### config.mk
export PLATFORM = ihp-sg13g2
export DESIGN_NAME = pong_game_ctrl
export DESIGN_NICKNAME = d
export VERILOG_FILES = /design/src/rtl/pong_game_ctrl.sv
export SDC_FILE = /design/constraint.sdc
export NUM_CORES = 1
export LEC_CHECK = 0
export BUFFER_PORTS_ARGS = -buffer_cell sg13g2_buf_4
export CORE_UTILIZATION = 43
export DETAILED_ROUTE_END_ITERATION = 12
export GPL_TIMING_DRIVEN = 0
export SETUP_SLACK_MARGIN = 0.02
export SLEW_MARGIN = 20
export SYNTH_ARGS = -nofsm -noshare
export SYNTH_HDL_FRONTEND = slang
export SYNTH_SLANG_ARGS = --single-unit
### constraint.sdc
create_clock -name clk -period 7.55 [get_ports clk]
set_input_delay 1.8875 -clock clk [delete_from_list [all_inputs] [get_ports clk]]
set_output_delay 1.8875 -clock clk [all_outputs]
set_load 0.1 [all_outputs]
### src/rtl/pong_game_ctrl.sv
// SpeedPong game sequencer: once per frame, moves paddles and ball,
// resolves collisions, keeps score and runs the serve/play/point FSM.
`timescale 1ns/1ps
module pong_game_ctrl #(
    parameter int PADDLE_H     = 60,
    parameter int PADDLE_SPD   = 4,
    parameter int BALL_SZ      = 8,
    parameter int SPD_INIT     = 2,
    parameter int SPD_MAX      = 8,
    parameter int SERVE_FRAMES = 60,
    parameter int POINT_FRAMES = 90,
    parameter int WIN_SCORE    = 7
) (
    input  logic       clk,
    input  logic       reset_b,
    input  logic       vsync,
    input  logic       start,
    input  logic       p1_up,
    input  logic       p1_dn,
    input  logic       p2_up,
    input  logic       p2_dn,
    output logic [9:0] p1y1,
    output logic [9:0] p1y2,
    output logic [9:0] p2y1,
    output logic [9:0] p2y2,
    output logic [9:0] ballx1,
    output logic [9:0] ballx2,
    output logic [9:0] bally1,
    output logic [9:0] bally2,
    output logic [3:0] score1,
    output logic [3:0] score2,
    output logic       game_over,
    output logic       winner
);

    typedef enum logic [2:0] {
        S_IDLE,
        S_SERVE,
        S_PLAY,
        S_POINT,
        S_OVER
    } state_t;

    localparam logic [9:0] TOP_MIN = 10'd10;
    localparam logic [9:0] TOP_MAX = 10'(471 - PADDLE_H);
    localparam logic [9:0] PH      = 10'(PADDLE_H);
    localparam logic [9:0] PSPD    = 10'(PADDLE_SPD);
    localparam logic [9:0] BSZ     = 10'(BALL_SZ);
    localparam logic [9:0] BX0     = 10'd316;
    localparam logic [9:0] BY0     = 10'd236;
    localparam logic [9:0] PY0     = 10'd210;
    localparam logic [9:0] P1_EDGE = 10'd75;
    localparam logic [9:0] P2_EDGE = 10'd565;
    localparam logic [9:0] BX_P2   = 10'(565 - BALL_SZ);
    localparam logic [9:0] BY_TOP  = 10'd10;
    localparam logic [9:0] BY_BOT  = 10'(471 - BALL_SZ);

    localparam logic signed [10:0] S_YMIN = 11'sd10;
    localparam logic signed [10:0] S_YMAX = 11'sd471;
    localparam logic signed [10:0] S_XMAX = 11'sd640;
    localparam logic signed [10:0] S_P1   = 11'sd75;
    localparam logic signed [10:0] S_P2   = 11'sd565;
    localparam logic signed [10:0] S_ZERO = 11'sd0;
    localparam logic signed [10:0] S_BSZ  = 11'(BALL_SZ);

    localparam logic [3:0] SPD0 = 4'(SPD_INIT);
    localparam logic [3:0] SPDM = 4'(SPD_MAX);
    localparam logic [3:0] WIN  = 4'(WIN_SCORE);

    localparam logic [7:0] SERVE_LAST = 8'(SERVE_FRAMES - 1);
    localparam logic [7:0] POINT_LAST = 8'(POINT_FRAMES - 1);

    // synchroniser and frame tick signals
    logic [1:0] vs_sync;
    logic       vs_prev;
    logic [4:0] btn_m;
    logic [4:0] btn_s;
    logic       tick;
    logic       start_s;
    logic       p1u_s;
    logic       p1d_s;
    logic       p2u_s;
    logic       p2d_s;

    // game state
    state_t     state_q;
    state_t     state_d;
    logic [7:0] cnt_q;
    logic [7:0] cnt_d;
    logic       dx_q;
    logic       dx_d;
    logic       dy_q;
    logic       dy_d;
    logic [3:0] spd_q;
    logic [3:0] spd_d;

    // next values of the registered outputs
    logic [9:0] p1_d;
    logic [9:0] p2_d;
    logic [9:0] bx_d;
    logic [9:0] by_d;
    logic [3:0] sc1_d;
    logic [3:0] sc2_d;
    logic       win_d;

    // ball motion in signed space so that underflow past 0 is visible
    logic signed [10:0] spd_s;
    logic signed [10:0] bx_s;
    logic signed [10:0] by_s;
    logic signed [10:0] nx1;
    logic signed [10:0] nx2;
    logic signed [10:0] ny1;
    logic signed [10:0] ny2;
    logic               p1_ov;
    logic               p2_ov;
    logic               p1_hit;
    logic               p2_hit;
    logic               miss_l;
    logic               miss_r;
    logic [3:0]         spd_up;

    function automatic logic [9:0] pad_next(
        input logic [9:0] y,
        input logic       up,
        input logic       dn
    );
        logic [9:0] r;
        r = y;
        unique case (1'b1)
            (up && !dn): r = (y < TOP_MIN + PSPD) ? TOP_MIN : y - PSPD;
            (dn && !up): r = (y > TOP_MAX - PSPD) ? TOP_MAX : y + PSPD;
            default:     r = y;
        endcase
        return r;
    endfunction

    assign tick    = vs_prev & ~vs_sync[1];
    assign start_s = btn_s[4];
    assign p1u_s   = btn_s[3];
    assign p1d_s   = btn_s[2];
    assign p2u_s   = btn_s[1];
    assign p2d_s   = btn_s[0];

    assign spd_s = $signed({7'd0, spd_q});
    assign bx_s  = $signed({1'b0, ballx1});
    assign by_s  = $signed({1'b0, bally1});
    assign nx1   = dx_q ? bx_s + spd_s : bx_s - spd_s;
    assign ny1   = dy_q ? by_s + spd_s : by_s - spd_s;
    assign nx2   = nx1 + S_BSZ;
    assign ny2   = ny1 + S_BSZ;

    assign p1_ov  = (bally2 > p1y1) && (bally1 < p1y2);
    assign p2_ov  = (bally2 > p2y1) && (bally1 < p2y2);
    assign p1_hit = !dx_q && (ballx1 >= P1_EDGE) && (nx1 <= S_P1) && p1_ov;
    assign p2_hit = dx_q && (ballx2 <= P2_EDGE) && (nx2 >= S_P2) && p2_ov;
    assign miss_l = nx1 <= S_ZERO;
    assign miss_r = nx2 >= S_XMAX;
    assign spd_up = (spd_q >= SPDM) ? SPDM : spd_q + 4'd1;

    // bring vsync and buttons into clk domain, detect vsync falling edge
    always_ff @(posedge clk or negedge reset_b) begin
        if (!reset_b) begin
            vs_sync <= 2'b11;
            vs_prev <= 1'b1;
            btn_m   <= '0;
            btn_s   <= '0;
        end else begin
            vs_sync <= {vs_sync[0], vsync};
            vs_prev <= vs_sync[1];
            btn_m   <= {start, p1_up, p1_dn, p2_up, p2_dn};
            btn_s   <= btn_m;
        end
    end

    // per-frame next-state, paddle, ball and score computation
    always_comb begin
        state_d = state_q;
        cnt_d   = cnt_q;
        dx_d    = dx_q;
        dy_d    = dy_q;
        spd_d   = spd_q;
        p1_d    = p1y1;
        p2_d    = p2y1;
        bx_d    = ballx1;
        by_d    = bally1;
        sc1_d   = score1;
        sc2_d   = score2;
        win_d   = winner;
        if (tick) begin
            unique case (state_q)
                S_IDLE: begin
                    if (start_s) begin
                        state_d = S_SERVE;
                        cnt_d   = '0;
                    end
                end
                S_SERVE: begin
                    p1_d = pad_next(p1y1, p1u_s, p1d_s);
                    p2_d = pad_next(p2y1, p2u_s, p2d_s);
                    if (cnt_q == SERVE_LAST) begin
                        state_d = S_PLAY;
                        cnt_d   = '0;
                    end else begin
                        cnt_d = cnt_q + 8'd1;
                    end
                end
                S_PLAY: begin
                    p1_d = pad_next(p1y1, p1u_s, p1d_s);
                    p2_d = pad_next(p2y1, p2u_s, p2d_s);
                    if (ny1 <= S_YMIN) begin
                        by_d = BY_TOP;
                        dy_d = 1'b1;
                    end else if (ny2 >= S_YMAX) begin
                        by_d = BY_BOT;
                        dy_d = 1'b0;
                    end else begin
                        by_d = ny1[9:0];
                    end
                    if (p1_hit) begin
                        bx_d  = P1_EDGE;
                        dx_d  = 1'b1;
                        spd_d = spd_up;
                    end else if (p2_hit) begin
                        bx_d  = BX_P2;
                        dx_d  = 1'b0;
                        spd_d = spd_up;
                    end else if (miss_l || miss_r) begin
                        bx_d    = BX0;
                        by_d    = BY0;
                        spd_d   = SPD0;
                        dx_d    = miss_r;
                        state_d = S_POINT;
                        cnt_d   = '0;
                        if (miss_l) begin
                            sc2_d = (score2 >= WIN) ? WIN : score2 + 4'd1;
                        end else begin
                            sc1_d = (score1 >= WIN) ? WIN : score1 + 4'd1;
                        end
                    end else begin
                        bx_d = nx1[9:0];
                    end
                end
                S_POINT: begin
                    p1_d = pad_next(p1y1, p1u_s, p1d_s);
                    p2_d = pad_next(p2y1, p2u_s, p2d_s);
                    if (cnt_q == POINT_LAST) begin
                        cnt_d = '0;
                        if (score1 == WIN || score2 == WIN) begin
                            state_d = S_OVER;
                            win_d   = (score1 != WIN);
                        end else begin
                            state_d = S_SERVE;
                        end
                    end else begin
                        cnt_d = cnt_q + 8'd1;
                    end
                end
                S_OVER: begin
                    if (start_s) begin
                        sc1_d   = '0;
                        sc2_d   = '0;
                        spd_d   = SPD0;
                        bx_d    = BX0;
                        by_d    = BY0;
                        state_d = S_SERVE;
                        cnt_d   = '0;
                    end
                end
                default: begin
                    state_d = S_IDLE;
                    cnt_d   = '0;
                end
            endcase
        end
    end

    // game registers and registered coordinate/score outputs
    always_ff @(posedge clk or negedge reset_b) begin
        if (!reset_b) begin
            state_q   <= S_IDLE;
            cnt_q     <= '0;
            dx_q      <= 1'b1;
            dy_q      <= 1'b1;
            spd_q     <= SPD0;
            p1y1      <= PY0;
            p1y2      <= PY0 + PH;
            p2y1      <= PY0;
            p2y2      <= PY0 + PH;
            ballx1    <= BX0;
            ballx2    <= BX0 + BSZ;
            bally1    <= BY0;
            bally2    <= BY0 + BSZ;
            score1    <= '0;
            score2    <= '0;
            game_over <= 1'b0;
            winner    <= 1'b0;
        end else begin
            state_q   <= state_d;
            cnt_q     <= cnt_d;
            dx_q      <= dx_d;
            dy_q      <= dy_d;
            spd_q     <= spd_d;
            p1y1      <= p1_d;
            p1y2      <= p1_d + PH;
            p2y1      <= p2_d;
            p2y2      <= p2_d + PH;
            ballx1    <= bx_d;
            ballx2    <= bx_d + BSZ;
            bally1    <= by_d;
            bally2    <= by_d + BSZ;
            score1    <= sc1_d;
            score2    <= sc2_d;
            game_over <= (state_d == S_OVER);
            winner    <= win_d;
        end
    end

endmodule

Word level (Yosys, flattened, before mapping)

Index checks and enable logic that the tools add are counted.

Add/sub/neg operators: 18
$lt $le $gt $ge: 19
Equality and inequality tests: 18
Muxes and demuxes: 66
Bitwise gates (word level): 2
Reductions and logical operators: 32

Operator list:

| cell                  | number |
|---|---|
| $mux 10               | 20 |
| $pmux 10 s2           | 4 |
| $mux 4                | 16 |
| $mux 8                | 6 |
| $pmux 8 s4            | 1 |
| $mux 3                | 8 |
| $pmux 4 s2            | 3 |
| $add 10x4->11         | 2 |
| $add 11x5->11 const B | 2 |
| $ge 11x11->1 const B  | 2 |
| $mux 11               | 2 |
| $sub 10x4->11         | 2 |
| $add 10x3->10 const B | 2 |
| $add 10x4->10 const B | 2 |
| $add 10x6->10 const B | 2 |
| $gt 10x10->1          | 2 |
| $gt 10x9->1 const B   | 2 |
| $lt 10x10->1          | 2 |
| $lt 10x4->1 const B   | 2 |
| $sub 10x3->10 const B | 2 |
| $reduce_and 7->1      | 2 |
| $add 4x1->4 const B   | 3 |
| $logic_and 1x1->1     | 12 |
| $ne 2x2->1 const B    | 6 |
| 32 further kinds      | 48 |

Bits in registers: 120
Input port bits: 8
Output and inout bits: 90
Logic and storage cells: 176

Depth between registers and ports, before layout

Gate-level depths: netlist of the first run.

Depth after elaboration: 12
Depth in mapped cells: 21
Depth with buffers taken out: 15

Worst setup path after synthesis of the first run

No wires, ideal clock.

Kind: flip-flop to flip-flop
Start point: register ballx2[0]
End point: register bally2[9]
Setup time: 122 ps
Arrival time: 2,905 ps
Required time: 7,428 ps
Slack: 4,523 ps
Stages on the path, launching flop included: 21
Path buffers: 6
Clock period less this slack: 3,027 ps
Path through: dfrbpq_1 -> buf_2 -> inv_1 -> a221oi_1 -> or4_1 -> buf_2 -> and4_1 -> buf_8 -> nor3_2 -> a22oi_1 -> xnor2_1 -> nand3_1 -> nand3_1 -> buf_4 -> a22oi_1 -> buf_8 -> o21ai_1 -> nand4_1 -> buf_4 -> or4_1 -> xnor2_1

Cells in the longest elaborated chain, start to end: 9

Ends and longest elaborated chain:

| element                         | RTL line | source |
|---|---|---|
| from (decl)                     | 27       | `output logic [9:0] ballx2,` |
| from (signal assigned)          | 290      | `ballx2 <= BX0 + BSZ;` |
| from (signal assigned)          | 308      | `ballx2 <= bx_d + BSZ;` |
| $le 10x10->1                    | 155      | `assign p2_hit = dx_q && (ballx2 <= P2_EDGE) && (nx2 >= S_P2) && p2_ov;` |
| $logic_and 1x1->1 (3 in series) | 155      |  |
| $mux 10                         | 223      | `end else if (p2_hit) begin` |
| $mux 10                         | 219      | `if (p1_hit) begin` |
| $pmux 10 s2                     | 190      | `unique case (state_q)` |
| $mux 10                         | 189      | `if (tick) begin` |
| $add 10x4->10                   | 310      | `bally2 <= by_d + BSZ;` |
| to (signal assigned)            | 292      | `bally2 <= BY0 + BSZ;` |
| to (signal assigned)            | 310      |  |
| to (decl)                       | 29       | `output logic [9:0] bally2,` |

Every way passes these cells.
A chain may end at the register's enable or synchronous reset.

Worst setup path after layout of the first run

Start point: register spd_q[0]
End point: register bally2[9]

Cells in the longest elaborated chain, start to end: 12
Elaborated cells between the ends (all ways): 27
Classes of those cells: 7 x add/sub; 6 x order compare; 9 x mux; 5 x reduce/logical

Ends and longest elaborated chain:

| element                                               | RTL line | source |
|---|---|---|
| from (decl)                                           | 94       | `logic [3:0] spd_q;` |
| from (signal assigned)                                | 302      | `spd_q <= spd_d;` |
| $sub 10x4->11 / $add 10x4->11 (equally long branches) | 148      | `assign ny1 = dy_q ? by_s + spd_s : by_s - spd_s;` |
| $mux 11                                               | 148      |  |
| $add 11x5->11                                         | 150      | `assign ny2 = ny1 + S_BSZ;` |
| $ge 11x10->1                                          | 213      | `end else if (ny2 >= S_YMAX) begin` |
| $mux 10                                               | 213      |  |
| $mux 10                                               | 210      | `if (ny1 <= S_YMIN) begin` |
| $mux 10                                               | 227      | `end else if (miss_l \|\| miss_r) begin` |
| $mux 10                                               | 223      |  |
| $mux 10 *                                             | 219      |  |
| $pmux 10 s2 *                                         | 190      |  |
| $mux 10 *                                             | 189      |  |
| $add 10x4->10 *                                       | 310      |  |

Every way passes the cells marked *; elsewhere a longest branch is shown, timed or not.

==> summary.md, run 1 <==
| Metric | Value |
|---|---|
| Initial Util | `44.3%` |
| Worst reg2reg startpoint | `spd_q[0]$_DFFE_PN0P_` |
| RR Endpoint | `bally2[9]$_DFF_PN0_` |
| Total of max-cap violations | `0` |
| Antenna Nets Post-Route | `0` |
| Count of final max-slew check failures | `0` |
| Number of global-route vias before repair | `8379` |
| CP endpoint kind | `flop` |
| Antenna diodes | `0` |
| CTS Root Cell | `buf_8` |
| Max frequency | `265 MHz` |
| Setup crit start | `spd_q[0]$_DFFE_PN0P_` |
| IO buf count | `95` |
| Critical path class | `reg2reg` |
| Worst-margin pin slew | `568 ps` |
| Synth Register Bits | `108` |
| Setup TNS Final | `0 ps` |
| Worst Skew | `6.41 ps` |
| Bufs and invs on worst path | `9` |
| CP arrival | `3960 ps` |
| Hold Buf Count CTS | `0` |
| DRC | `0` |
| Pre-antenna DRT Iters | `4` |
| Worst Path Max Fanout | `8` |
| WP data required | `7730 ps` |
| CP max-delay cell | `xnor2_1` |
| Post-Route WL | `36100 um` |
| Post-DP HPWL | `29300 um` |
| Initial DRC count | `521` |
| Die X | `221 um` |
| CTS max path bufs | `2` |
| Total Nets Final | `1322` |
| Primary FF master, synth | `dfrbpq_1` |
| Largest net degree at the start of global routing | `17` |
| Power Density | `113 mW/mm^2` |
| GRT overflow | `0` |
| Synth warn | `1` |
| Setup slack, reg-to-reg | `3780 ps` |
| Max-fanout violation count | `1` |
| Die area | `0.0490 sq mm` |
| First-pass GRT wire length | `56200 um` |
| Synth area leader | `dfrbpq_1` |
| Setup Viol. Count Final | `0` |
| RSZ-0062 raised after global routing | `no` |
| Via count | `8455` |
| Top Family by Delay on Critical Path | `simple AND/OR/NAND/NOR gates` |
| R2R depth | `23` |
| Avg Cell Area, Syn | `13.1 sq um` |
| Sequential share of the synthesized area | `35.4%` |
| Min-Delay Path Class | `reg2reg` |
| Synth area leaders | `dfrbpq_1, o21ai_1, buf_1, nand2_1, a21oi_1` |
| CTS Buf Count | `17` |
| Die Y-Extent | `221 um` |
| Nature of the critical path startpoint | `flop` |
| CP max stage delay | `280 ps` |
| Synth top area share | `35.4%` |
| Period minus WS final | `3770 ps` |
| Max_slew headroom | `77.3%` |
| N_taps | `0` |
| Row Count | `48` |
| Layout area overhead | `17.5%` |
| Static Leak | `1090 nW` |
| Share of post-route cells with drive strength above 1 | `10.0%` |
| IO Pins | `98` |
| H-tree levels | `4` |
| WHS | `193 ps` |
| Gp weighted congestion | `0.492` |
| Core Box Area | `0.0337 sq mm` |
| Setup Buffers After CTS | `0` |
| Worst-Skew Late Latency | `300 ps` |
| Count leader, synth | `o21ai_1` |
| List of most frequent post-synthesis cells | `o21ai_1, dfrbpq_1, buf_1` |
| Status | `finished with violations` |
| Cell variety after synth | `36` |
| Failing checks | `max-fanout violations` |
| Vias/cell | `6.42` |
| Fin crit share | `50.0%` |
| Clock tree sinks | `108` |
| Clk pin slew, worst setup/hold paths | `30 ps` |
| Crit path cell chain | `buf_16 -> buf_1 -> nand2b_1 -> buf_4 -> o21ai_1 -> nand3_1 -> and4_1 -> buf_8 -> buf_1 -> nor3_2 -> a22oi_1 -> xnor2_1 -> a21o_1 -> nand3_1 -> buf_4 -> a22oi_1 -> buf_8 -> buf_1 -> a21o_1 -> nand4_1 -> buf_4 -> or4_1 -> xnor2_1` |
| Cell area after synthesis | `0.0149 sq mm` |
| Maximum VDD drop | `3930 uV` |
| Final hold viol count | `0` |
| Antenna violations before repair | `0` |
| Critical path depth | `23` |
| Util after Layout | `52.1%` |
| FILL cells | `2045` |
| Post-CTS Resized | `0` |
| Routed length per instance | `27.4 um` |
| Crit path capture | `bally2[9]$_DFF_PN0_` |
| GRT Overall Usage | `9.89%` |
| Synth Instances | `1136` |
| TritonCTS clock tree | `built` |
cell type report:
cell class | count | area, sq um | area share, %
Clock buffer | 17 | 749 | 4.27
Clock inverter | 4 | 21.8 | 0.124
Multi-Input combinational cell | 829 | 8240 | 47.0
Timing Repair Buffer | 158 | 1840 | 10.5
Tie cell | 2 | 14.5 | 0.0827
Inverter | 86 | 468 | 2.67
Buffer | 112 | 918 | 5.23
Sequential cell | 108 | 5290 | 30.2
state kept, by name, summed over array words and instances, names as in the netlist, 4 cells and up:
signal and flops:
spd_q 4, bally2 10, bally1 7, cnt_q 8, p1y1 8, p2y2 10
btn_s 5, ballx1 7, btn_m 5, ballx2 10, p2y1 8, p1y2 10
worst reg2reg max path, stage delays in order, from the launching register on:
cell and delay (ps):
dfrbpq_1 200, buf_16 90, buf_1 150, nand2b_1 120, buf_4 100, o21ai_1 230
nand3_1 240, and4_1 160, buf_8 80, buf_1 160, nor3_2 230, a22oi_1 200
xnor2_1 280, a21o_1 140, nand3_1 70, buf_4 110, a22oi_1 120, buf_8 110
buf_1 190, a21o_1 130, nand4_1 130, buf_4 130, or4_1 210, xnor2_1 90
kinds of logic (layout without fill, tap and decap cells):
family | after synthesis | after routing | share of synthesized area, %
other | 1 | 2 | 0.0486
muxes | 12 | 12 | 1.59
xor gates and xnor gates | 66 | 66 | 6.42
DFF | 108 | 108 | 35.4
and+or+nand+nor | 446 | 446 | 26.5
buffers and inverters | 198 | 377 | 9.29
AOI/OAI and AO/OA | 305 | 305 | 20.7
cells in the final DEF (no fill, tap or decap), types with 9 or more instances in the layout:
cell type | netlist | layout
a21o_1 | 28 | 28
a21oi_1 | 78 | 78
a221oi_1 | 23 | 23
a22oi_1 | 43 | 43
and2_1 | 29 | 29
and3_1 | 9 | 9
buf_1 | 99 | 162
buf_16 | 1 | 17
buf_4 | 3 | 98
dfrbpq_1 | 108 | 108
inv_1 | 86 | 90
mux2_1 | 11 | 11
nand2_1 | 98 | 98
nand2b_1 | 40 | 40
nand3_1 | 46 | 46
nand4_1 | 16 | 16
nor2_1 | 76 | 76
nor2b_1 | 30 | 30
nor3_1 | 42 | 42
nor4_1 | 18 | 18
o21ai_1 | 130 | 130
or2_1 | 11 | 11
or3_1 | 10 | 10
xnor2_1 | 44 | 44
xor2_1 | 22 | 22
worst min path at each step:
stage / startpoint / endpoint / slack [ps] / cells past startpoint
6_report: btn_m[2]$_DFF_PN0_ / btn_s[2]$_DFF_PN0_ / 190 / 0
5_1_grt: btn_m[2]$_DFF_PN0_ / btn_s[2]$_DFF_PN0_ / 200 / 0
4_1_cts: btn_m[2]$_DFF_PN0_ / btn_s[2]$_DFF_PN0_ / 190 / 0
3_5_place_dp: btn_m[4]$_DFF_PN0_ / btn_s[4]$_DFF_PN0_ / 190 / 0
3_3_place_gp: btn_m[2]$_DFF_PN0_ / btn_s[2]$_DFF_PN0_ / 180 / 0
2_1_floorplan: btn_m[0]$_DFF_PN0_ / btn_s[0]$_DFF_PN0_ / 180 / 0
power breakdown:
group | switching, mW | total (mW) | internal [mW]
sequential | 0.0325 | 0.900 | 0.867
clock | 0.170 | 0.490 | 0.319
combinational | 0.417 | 0.594 | 0.177
total | 0.620 | 1.98 | 1.36
per-layer routing:
metal,wire [um],up-vias,track usage [%]
Metal4,1260,4,0.189
Metal1,-,4329,-
Metal3,17000,227,16.9
Metal5,19,-,0
Metal2,17800,3895,23.0
through the flow:
step / setup slack, ps / total power, mW / instance area, sq um / cells
floorplan: 4520 / 1.33 / 14900 / 1137
global placement: 4380 / 1.49 / 16300 / 1232
detailed placement: 3870 / 1.50 / 16800 / 1295
CTS: 3830 / 1.99 / 17500 / 1316
global route: 3480 / 2.06 / 17500 / 1316
finish: 3780 / 1.98 / 17500 / 1316
Power figures use the tool's default switching activity.
==> run 2: changes to the inputs <==
--- a/config.mk
+++ b/config.mk
@@ -5,10 +5,12 @@
 export SDC_FILE = /design/constraint.sdc
 export NUM_CORES = 1
 export LEC_CHECK = 0
+export ABC_AREA = 1
 export BUFFER_PORTS_ARGS = -buffer_cell sg13g2_buf_4
 export CORE_UTILIZATION = 43
 export DETAILED_ROUTE_END_ITERATION = 12
 export GPL_TIMING_DRIVEN = 0
+export PLACE_DENSITY = 0.65
 export SETUP_SLACK_MARGIN = 0.02
 export SLEW_MARGIN = 20
 export SYNTH_ARGS = -nofsm -noshare
==> constraint.sdc (replaced) <==
create_clock -name clk -period 3.45 [get_ports clk]
set_input_delay 0.8625 -clock clk [delete_from_list [all_inputs] [get_ports clk]]
set_output_delay 0.8625 -clock clk [all_outputs]
set_load 0.1 [all_outputs]
==> run 2 against run 1 <==
Effect of this change: the run still ends with max-fanout violations unresolved; combinational power grew to 7.2 times the previous value; die area shrank 11%; clock power is 120% higher; register-to-register slack got worse by 3400 ps; non-clock buffer count shrank 108; utilization increased by 0.15 points; worst setup slack worse by 3400 ps; clock-buffer cell count stayed put; highest routed layer unchanged.
==> summary.md, run 2 <==
| Metric | Value |
|---|---|
| Clock tree sinks | `108` |
| Setup Viol. Count Final | `0` |
| Metal2 usage | `21.7%` |
| Initial DRC count | `413` |
| Power Density | `508 mW/mm^2` |
| Vias/cell | `5.98` |
| RSZ-0062 raised after global routing | `no` |
| Number of global-route vias before repair | `6831` |
| RR Endpoint | `cnt_q[7]$_DFFE_PN0P_` |
| Synth area leader | `dfrbpq_1` |
| GRT overflow | `0` |
| Most used routing layer | `Metal2` |
| Avg Cell Area, Syn | `12.9 sq um` |
| Routed length per instance | `25.3 um` |
| Place WS | `366 ps` |
| CTS max path bufs | `2` |
| Power Internal | `4.22 mW` |
| IO buf count | `95` |
| Final hold viol count | `0` |
| Max-fanout violation count | `1` |
| Static Leak | `964 nW` |
| Final WS setup | `418 ps` |
| Antenna Nets Post-Route | `0` |
| GRT Overall Usage | `9.04%` |
| N_taps | `0` |
| Setup TNS Final | `0 ps` |
| Maximum VDD drop | `12300 uV` |
| Synth Register Bits | `108` |
| Worst reg2reg startpoint | `spd_q[0]$_DFFE_PN0P_` |
| CP endpoint kind | `flop` |
| Metal4 usage | `0%` |
| CP max stage delay | `210 ps` |
| Hold Buf Count CTS | `0` |
| Synth area leaders | `dfrbpq_1, nand2_1, inv_1, o21ai_1, nor2_1` |
| CP arrival | `3200 ps` |
| Max_slew headroom | `81.3%` |
| CP max-delay cell | `dfrbpq_1` |
| DRC | `0` |
| CTS Buf Count | `17` |
| Gp weighted congestion | `0.508` |
| Total of max-cap violations | `0` |
| Hold wc startpoint | `btn_m[3]$_DFF_PN0_` |
| IO Pins | `98` |
| Synth Instances | `1011` |
| Layout area overhead | `18.2%` |
| Nature of the critical path startpoint | `flop` |
| First-pass GRT wire length | `45700 um` |
| Status | `finished with violations` |
| Total Nets Final | `1163` |
| Share of post-route cells with drive strength above 1 | `15.3%` |
| Fin crit share | `87.9%` |
| Via count | `6918` |
| TritonCTS clock tree | `built` |
| Primary FF master, synth | `dfrbpq_1` |
| Antenna violations before repair | `0` |
| Clock group share of total power | `13.6%` |
| Antenna diodes | `0` |
| Net Sw Frac | `46.1%` |
| Failing checks | `max-fanout violations` |
| WHS Path Cells | `0` |
| Cell variety after synth | `33` |
| Worst Path Max Fanout | `8` |
| Core Box Area | `0.0295 sq mm` |
| List of most frequent post-synthesis cells | `nand2_1, inv_1, dfrbpq_1` |
| Comb power frac | `54.7%` |
| CTS Root Cell | `buf_8` |
| Commonest cells after routing, fill and taps aside | `nand2_1, inv_1, dfrbpq_1` |
| Max frequency | `330 MHz` |
| Worst-Skew Late Latency | `300 ps` |
| GR Layer Usage Metal3 | `15.1%` |
| Clk pin slew, worst setup/hold paths | `30 ps` |
| Post-DP HPWL | `23700 um` |
| Largest net degree at the start of global routing | `17` |
| Worst Hold End | `btn_s[3]$_DFF_PN0_` |
| Count of final max-slew check failures | `0` |
| Post-Route WL | `29200 um` |
| Period minus WS final | `3030 ps` |
| Die area | `0.0437 sq mm` |
| Min-Delay Path Class | `reg2reg` |
| Row Count | `45` |
| Pwr Total | `7.82 mW` |
| R2R depth | `26` |
| Synth top area share | `40.7%` |
| Count leader, synth | `nand2_1` |
| Die Y-Extent | `209 um` |
| Critical path class | `reg2reg` |
| Worst-margin pin slew | `470 ps` |
| Initial Util | `44.2%` |
| Setup slack, reg-to-reg | `420 ps` |
| NetSw | `3.60 mW` |
| H-tree levels | `4` |
| Synth warn | `1` |
| Worst Skew | `5.52 ps` |
| Die X | `209 um` |
| WP data required | `3620 ps` |
| Sequential share of the synthesized area | `40.7%` |
| Pre-antenna DRT Iters | `4` |
| Seq pwr share | `31.6%` |
| Cell area after synthesis | `0.0130 sq mm` |
run 2: worst max-delay path: cells and delay by family, from the launching register on:
family,cells,cell delay (ps)
DFF,1,210
buffers and inverters,9,960
and+or+nand+nor,17,1730
run 2: what timing repair did:
item | in CTS | in global routing
setup buffers | 0 | 1
resized for setup | 0 | 2
endpoints found under the setup margin | 0 | 5
run 2: stage by stage:
stage / utilization [%] / instances / area, sq um / hold slack (ps)
floorplan: - / 1012 / 13000 / 184
global placement: 48.9 / 1107 / 14400 / 184
detailed placement: 49.5 / 1135 / 14600 / 184
CTS: 52.2 / 1156 / 15400 / 193
global route: 52.2 / 1157 / 15400 / 193
finish: 52.2 / 1157 / 15400 / 192
run 2: routing by layer:
| metal | up-vias | wire length [um] |
|---|---|---|
| Metal3 | 165 | 13800 |
| Metal5 | - | 31 |
| Metal2 | 3128 | 14400 |
| Metal4 | 4 | 991 |
| Metal1 | 3621 | - |
run 2: how the worst max path moves through the flow:
stage                     startpoint                    to  cells after the start
2_1_floorplan  ballx2[1]$_DFFE_PN0P_   ballx2[9]$_DFF_PN0_                     23
4_1_cts         spd_q[0]$_DFFE_PN0P_  cnt_q[7]$_DFFE_PN0P_                     26
5_1_grt         spd_q[0]$_DFFE_PN0P_   bally2[9]$_DFF_PN0_                     30
6_report        spd_q[0]$_DFFE_PN0P_  cnt_q[7]$_DFFE_PN0P_                     26
3_3_place_gp    spd_q[1]$_DFFE_PN1P_   ballx2[9]$_DFF_PN0_                     25
3_5_place_dp    spd_q[0]$_DFFE_PN0P_   ballx2[9]$_DFF_PN0_                     27
run 2: logic make-up (layout without fill, tap and decap cells):
logic type             count (synthesis)  after routing  share of synthesized area, %
flip-flops                           108            108                          40.7
AO/OA/AOI/OAI                        192            192                          14.4
AND/OR/NAND/NOR                      453            453                          29.2
other                                  1              2                        0.0558
multiplexers                           1              1                         0.139
XOR/XNOR                              53             53                          5.91
buffers and inverters                203            348                          9.59
run 2: layout make-up:
class                   instances  area, sq um
fillers                      1760        14100
flip-flops and latches        108         5290
inverters                     165          907
multi-input cells             699         6470
plain buffers                  38          341
tie cells                       2         14.5
clock inverters                 4         21.8
clock buffers                  17          749
repair buffers                124         1590
run 2: power groups by stage:
stage               logic (mW)  registers [mW]  clock network [mW]
floorplan                 2.64            3.01                   0
detailed placement        4.25            2.49                   0
finish                    4.28            2.47                1.07
global placement          4.20            2.49                   0
global route              4.63            2.52                1.13
CTS                       4.27            2.48                1.09
